## config.mk

```make
export PLATFORM = asap7
export DESIGN_NAME = uart_rx
export DESIGN_NICKNAME = d
export VERILOG_FILES = /design/src/rtl/uart_pkg.sv /design/src/rtl/uart_rx_synchronizer.sv /design/src/rtl/uart_rx.sv
export SDC_FILE = /design/constraint.sdc
export NUM_CORES = 1
export LEC_CHECK = 0
export BUFFER_PORTS_ARGS = -buffer_cell BUFx2_ASAP7_75t_R
export CAP_MARGIN = 20
export CORE_UTILIZATION = 25
export CORNER = WC
export DETAILED_ROUTE_END_ITERATION = 8
export PLACE_DENSITY = 0.53
export REMOVE_ABC_BUFFERS = 1
export SYNTH_ARGS = -nofsm -noshare
export SYNTH_HDL_FRONTEND = slang
export SYNTH_SLANG_ARGS = --single-unit
```

## constraint.sdc

```tcl
# times in ps, capacitances in fF
create_clock -name clk -period 1020 [get_ports clk]
set_input_delay 153 -clock clk [delete_from_list [all_inputs] [get_ports clk]]
set_output_delay 153 -clock clk [all_outputs]
set_load 1 [all_outputs]
```

## src/rtl/uart_pkg.sv

```systemverilog
// Shared UART definitions: default framing and timing constants and the receiver phase type.
// The transmitter imports this package as well.
package uart_pkg;

    localparam int unsigned INPUT_DATA_WIDTH           = 8;
    localparam int unsigned CLOCKS_PER_BIT             = 8;
    localparam int unsigned NUMBER_OF_RX_SYNCHRONIZERS = 3;
    localparam int unsigned NUMBER_OF_BITS             = INPUT_DATA_WIDTH + 3;

    typedef enum logic [2:0] {
        Rx_IDLE,
        Rx_START_BIT,
        Rx_DATA_BIT,
        Rx_PARITY_BIT,
        Rx_STOP_BIT
    } rx_phase_e;

    // Flat state code: IDLE=0, START=1, DATA_k=2+k, PARITY=W+2, STOP=W+3.
    function automatic int unsigned rx_state_code(input rx_phase_e   phase,
                                                  input int unsigned bit_idx,
                                                  input int unsigned width);
        int unsigned code;
        case (phase)
            Rx_IDLE:       code = 0;
            Rx_START_BIT:  code = 1;
            Rx_DATA_BIT:   code = 2 + bit_idx;
            Rx_PARITY_BIT: code = width + 2;
            default:       code = width + 3;
        endcase
        return code;
    endfunction

endpackage

```

## src/rtl/uart_rx_synchronizer.sv

```systemverilog
// N-stage flop chain for bringing an asynchronous level into the clk domain.
// Flops reset to 1 so an idle-high line does not look like an edge after reset.
module uart_rx_synchronizer #(
    parameter int unsigned Stages = 3
) (
    input  logic clk,
    input  logic reset,
    input  logic async_i,
    output logic sync_o
);

    logic [Stages-1:0] sync_q;

    always_ff @(posedge clk) begin
        if (!reset) begin
            sync_q <= '1;
        end else begin
            sync_q[0] <= async_i;
            for (int unsigned i = 1; i < Stages; i++) begin
                sync_q[i] <= sync_q[i-1];
            end
        end
    end

    assign sync_o = sync_q[Stages-1];

endmodule

```

## src/rtl/uart_rx.sv

```systemverilog
// UART receiver for start + data (LSB first) + even parity + stop frames.
// Emits one-cycle data_is_valid / rx_error strobes when the stop bit is sampled.
module uart_rx
    import uart_pkg::*;
#(
    parameter int unsigned INPUT_DATA_WIDTH           = uart_pkg::INPUT_DATA_WIDTH,
    parameter int unsigned CLOCKS_PER_BIT             = uart_pkg::CLOCKS_PER_BIT,
    parameter int unsigned NUMBER_OF_RX_SYNCHRONIZERS = uart_pkg::NUMBER_OF_RX_SYNCHRONIZERS
) (
    input  logic                                     clk,
    input  logic                                     reset,
    input  logic                                     serial_in,
    output logic [INPUT_DATA_WIDTH-1:0]              received_data,
    output logic                                     data_is_valid,
    output logic                                     rx_error,
    output logic                                     o_busy,
    output logic [$clog2(INPUT_DATA_WIDTH+3)-1:0]    state
);

    localparam int unsigned W  = INPUT_DATA_WIDTH;
    localparam int unsigned SW = $clog2(W + 3);
    localparam int unsigned CW = $clog2(CLOCKS_PER_BIT);
    localparam int unsigned IW = (W > 1) ? $clog2(W) : 1;

    localparam logic [CW-1:0] HalfBit = CW'(CLOCKS_PER_BIT / 2 - 1);
    localparam logic [CW-1:0] FullBit = CW'(CLOCKS_PER_BIT - 1);
    localparam logic [IW-1:0] LastIdx = IW'(W - 1);

    logic rx_s;

    rx_phase_e     phase_q, phase_d;
    logic [CW-1:0] cnt_q, cnt_d;
    logic [IW-1:0] idx_q, idx_d;
    logic [W-1:0]  shift_q, shift_d;
    logic [W-1:0]  data_q, data_d;
    logic          parity_err_q, parity_err_d;
    logic          valid_q, valid_d;
    logic          err_q, err_d;

    uart_rx_synchronizer #(
        .Stages(NUMBER_OF_RX_SYNCHRONIZERS)
    ) u_sync (
        .clk    (clk),
        .reset  (reset),
        .async_i(serial_in),
        .sync_o (rx_s)
    );

    always_comb begin
        phase_d      = phase_q;
        cnt_d        = cnt_q + 1'b1;
        idx_d        = idx_q;
        shift_d      = shift_q;
        data_d       = data_q;
        parity_err_d = parity_err_q;
        valid_d      = 1'b0;
        err_d        = 1'b0;

        unique case (phase_q)
            Rx_IDLE: begin
                cnt_d = '0;
                idx_d = '0;
                if (!rx_s) phase_d = Rx_START_BIT;
            end
            Rx_START_BIT: begin
                // Mid-start-bit check rejects glitches shorter than half a bit.
                if (cnt_q == HalfBit) begin
                    cnt_d   = '0;
                    phase_d = rx_s ? Rx_IDLE : Rx_DATA_BIT;
                end
            end
            Rx_DATA_BIT: begin
                if (cnt_q == FullBit) begin
                    cnt_d          = '0;
                    shift_d[idx_q] = rx_s;
                    if (idx_q == LastIdx) phase_d = Rx_PARITY_BIT;
                    else                  idx_d   = idx_q + 1'b1;
                end
            end
            Rx_PARITY_BIT: begin
                if (cnt_q == FullBit) begin
                    cnt_d        = '0;
                    parity_err_d = rx_s ^ (^shift_q);
                    phase_d      = Rx_STOP_BIT;
                end
            end
            Rx_STOP_BIT: begin
                // Leaving at mid-stop re-arms IDLE in time for a back-to-back start edge.
                if (cnt_q == FullBit) begin
                    cnt_d   = '0;
                    phase_d = Rx_IDLE;
                    if (rx_s && !parity_err_q) begin
                        data_d  = shift_q;
                        valid_d = 1'b1;
                    end else begin
                        err_d = 1'b1;
                    end
                end
            end
            default: phase_d = Rx_IDLE;
        endcase
    end

    always_ff @(posedge clk) begin
        if (!reset) begin
            phase_q      <= Rx_IDLE;
            cnt_q        <= '0;
            idx_q        <= '0;
            shift_q      <= '0;
            data_q       <= '0;
            parity_err_q <= 1'b0;
            valid_q      <= 1'b0;
            err_q        <= 1'b0;
        end else begin
            phase_q      <= phase_d;
            cnt_q        <= cnt_d;
            idx_q        <= idx_d;
            shift_q      <= shift_d;
            data_q       <= data_d;
            parity_err_q <= parity_err_d;
            valid_q      <= valid_d;
            err_q        <= err_d;
        end
    end

    assign received_data = data_q;
    assign data_is_valid = valid_q;
    assign rx_error      = err_q;
    assign o_busy        = (phase_q != Rx_IDLE);
    assign state         = SW'(rx_state_code(phase_q, 32'(idx_q), W));

endmodule

```

==> summary.txt <==
Outcome
  – Status: complete, no violations

Global routing
  – GRT Residual Overflow: 0
  – Global-route wire length before repair: around 650 µm
  – Vias in the first global route: 1405
  – GRT Util Overall: 0.03478
  – Largest net degree at the start of global routing: 33

Critical path
  – Crit-path cells: INVx1 > OA211x2 > INVx1 > BUFx2
  – Critical path class: reg -> out
  – Crit path capture: state[0]
  – Critical Path Source: phase_q[1]$_SDFFE_PN0P_
  – Crit path max fanout: 13
  – Crit path depth: 4
  – CP delay by family, top: flip-flops
  – R2r setup slk: around 560 ps
  – Worst Setup End Kind: output pin
  – Startpoint types: register
  – Slowest CP cell: DFFHQNx1
  – WP buf/inv: 3
  – Cells on worst reg2reg path: 5
  – Most used cell, CP: INVx1
  – RR Endpoint: shift_q[5]$_SDFFE_PN0P_
  – Crit path DAT: 401 ps
  – Worst EP required: 867 ps
  – Crit Reg-Reg Startpoint: cnt_q[0]$_SDFF_PN0_
  – CP peak stage delay: about 140 ps

Floorplanning
  – Die width: ~12 µm
  – Row count: 36
  – Initial Utilization: 0.2589
  – # IOs: 18
  – CORE AREA: about 100 µm²
  – Die ar.: about 140 µm²
  – Die height: about 12 µm

Worst hold path
  – Worst Hold Class: reg -> reg
  – Hold path cells: 1

CTS
  – Clock sink total: 31
  – CTS tree: built
  – Clk pin slew, worst setup/hold paths: about 48 ps
  – Post-CTS Hold Buffers: 0
  – CTS H-tree lvls: 2
  – Post-CTS setup buffers: 0
  – PostCTS Resize Cnt: 0
  – Clock Path Buffers: 2
  – CTS root buf: BUFx2
  – CTS Buf Count: 5
  – Later-pin clock latency in the skew report: around 76 ps

Placed design
  – GP Congestion: between 0.4 and 0.5
  – Detail Placement HPWL: 273.5 µm
  – Port Buffers: 17
  – DP Worst Slack: between 500 and 600 ps

STA
  – Final setup viols: 0
  – Slew @ Worst Pin: between 150 and 200 ps
  – Worst clock skew: 7.104 ps
  – Rel. slew slack: 0.4689
  – Crit path time final: 553.9 ps
  – Final period util: 0.5431
  – RSZ-0062 raised after global routing: false
  – Setup TNS: 0 ps
  – Final worst slack: around 470 ps
  – Fmax: ~1800 MHz
  – Slew Limit Fails: 0
  – Hold Fails Final Rpt: 0

Synth
  – Synth cell types: 29
  – Synth area leaders: DFFHQNx1 36%, OA211x2 8.4%, NAND2x1 8.0%
  – Most frequent cell after synthesis: DFFHQNx1
  – Synth top area share: 0.3596
  – Biggest area consumer among synthesized cells: DFFHQNx1
  – Ys Warns: 1
  – Post-synthesis sequential area ratio: 0.3596
  – Top post-synthesis cells by count: 31 x DFFHQNx1, 28 x INVx1, 23 x NAND2x1
  – Post-Syn Area per Cell: around 0.13 µm²
  – #FFs+latches synth: 31
  – Mapped Area: between 20 and 30 µm²
  – Ys async rst share: 0
  – Syn Inst Count: ~200
  – Primary FF master, synth: DFFHQNx1

Drt
  – Remaining antenna violation count after routing: 0
  – # DRC: 0
  – Avg WL per Cell: ~1.4 µm
  – Via/cell ratio: ~5.6
  – DRT Pass-1 Iters: 2
  – Vias: 1490
  – DRT iter0 DRCs: 29
  – DRT Wirelength: slightly below 400 µm

Final layout
  – Ratio of cells with drive above 1 in the final layout: 0.3673
  – # diodes: 0
  – Syn-to-layout area delta: 4.350%
  – Core Util, Final: 0.2701
  – Final nets: a little under 200

Power and ir drop
  – Pleak: 347.0 nW
  – Overall power: between 0.00005 and 0.00006 W
  – Pwr dens: roughly 2000 nW/µm²
  – Max VDD drop: 0.4207 mV

Job
  – Max_cap viols: 0
where the power goes:
part | switching, W | internal [W]
clock | 0.00000998 | 0.00000883
combinational | 0.00000263 | 0.00000226
sequential | 0.000000752 | 0.0000287
total | 0.0000134 | 0.0000398
cell families after synthesis:
| family | count (synthesis) | share of synthesized area |
|---|---|---|
| flops | 31 | 0.3596 |
| xor+xnor | 10 | 0.06381 |
| compound gates | 37 | 0.1624 |
| buf+inv | 54 | 0.1711 |
| simple gates | 64 | 0.2430 |
worst min-delay path by stage:
stage | start | to | slack (ps)
finish | u_sync.sync_q[0]$_SDFF_PN1_ | u_sync.sync_q[1]$_SDFF_PN1_ | 62
global route | u_sync.sync_q[0]$_SDFF_PN1_ | u_sync.sync_q[1]$_SDFF_PN1_ | 65
CTS | u_sync.sync_q[0]$_SDFF_PN1_ | u_sync.sync_q[1]$_SDFF_PN1_ | 62
detailed placement | u_sync.sync_q[0]$_SDFF_PN1_ | u_sync.sync_q[1]$_SDFF_PN1_ | 68
global placement | u_sync.sync_q[0]$_SDFF_PN1_ | u_sync.sync_q[1]$_SDFF_PN1_ | 68
floorplan | u_sync.sync_q[0]$_SDFF_PN1_ | u_sync.sync_q[1]$_SDFF_PN1_ | 67
flip-flops by register name, indices dropped and copies added, names as in the netlist:
| signal | flops |
|---|---|
| rx_error | 1 |
| u_sync.sync_q | 3 |
| shift_q | 8 |
| idx_q | 3 |
| cnt_q | 3 |
| phase_q | 3 |
| data_is_valid | 1 |
| received_data | 8 |
| parity_err_q | 1 |
stage by stage:
step	cells	area, µm²	hold WS [ps]
floorplan	171	22.13	66.77
global placement	260	25.47	68.32
detailed placement	260	25.47	68.45
CTS	268	26.23	61.74
global route	268	26.23	65.45
finish	268	26.23	61.97
placed cells by master (no fill, tap or decap), types with 2 or more instances in the layout:
| cell type | synthesis | final |
|---|---|---|
| AO21x1 | 4 | 4 |
| OA21x2 | 8 | 8 |
| OR3x1 | 6 | 6 |
| AOI21x1 | 2 | 2 |
| INVx3 | 1 | 2 |
| INVx1 | 28 | 28 |
| AND2x2 | 3 | 3 |
| XOR2x2 | 2 | 2 |
| BUFx2 | 8 | 22 |
| XNOR2x2 | 8 | 8 |
| DFFHQNx1 | 31 | 31 |
| AND4x1 | 2 | 2 |
| AND3x1 | 16 | 16 |
| NAND2x1 | 23 | 23 |
| OA211x2 | 18 | 18 |
| NOR2x1 | 3 | 3 |
| OAI21x1 | 4 | 4 |
| OR4x1 | 2 | 2 |
| OR4x2 | 3 | 3 |
per-layer routing:
layer  vias to the layer above  global-route usage  share of wire  routed length [µm]
M1                         632                   -              -                   -
M2                         779             0.07924           0.45                 173
M3                          65             0.06307           0.45                 175
M4                          14             0.01520          0.067                  26
M5                           0             0.01347          0.031                  12
M6                           0                   0              0                   0
M7                           -                   0              0                   0
area by class of cell:
type,count,area [µm²]
inverter,29,1.298
fill,487,70.87
clock inverter,1,0.07290
clock buffer,7,0.6853
timing repair buffer,17,1.239
sequential,31,9.040
multi-input combinational,111,11.80
tap,72,2.100
No activity file was read; power rests on OpenSTA's default activity.
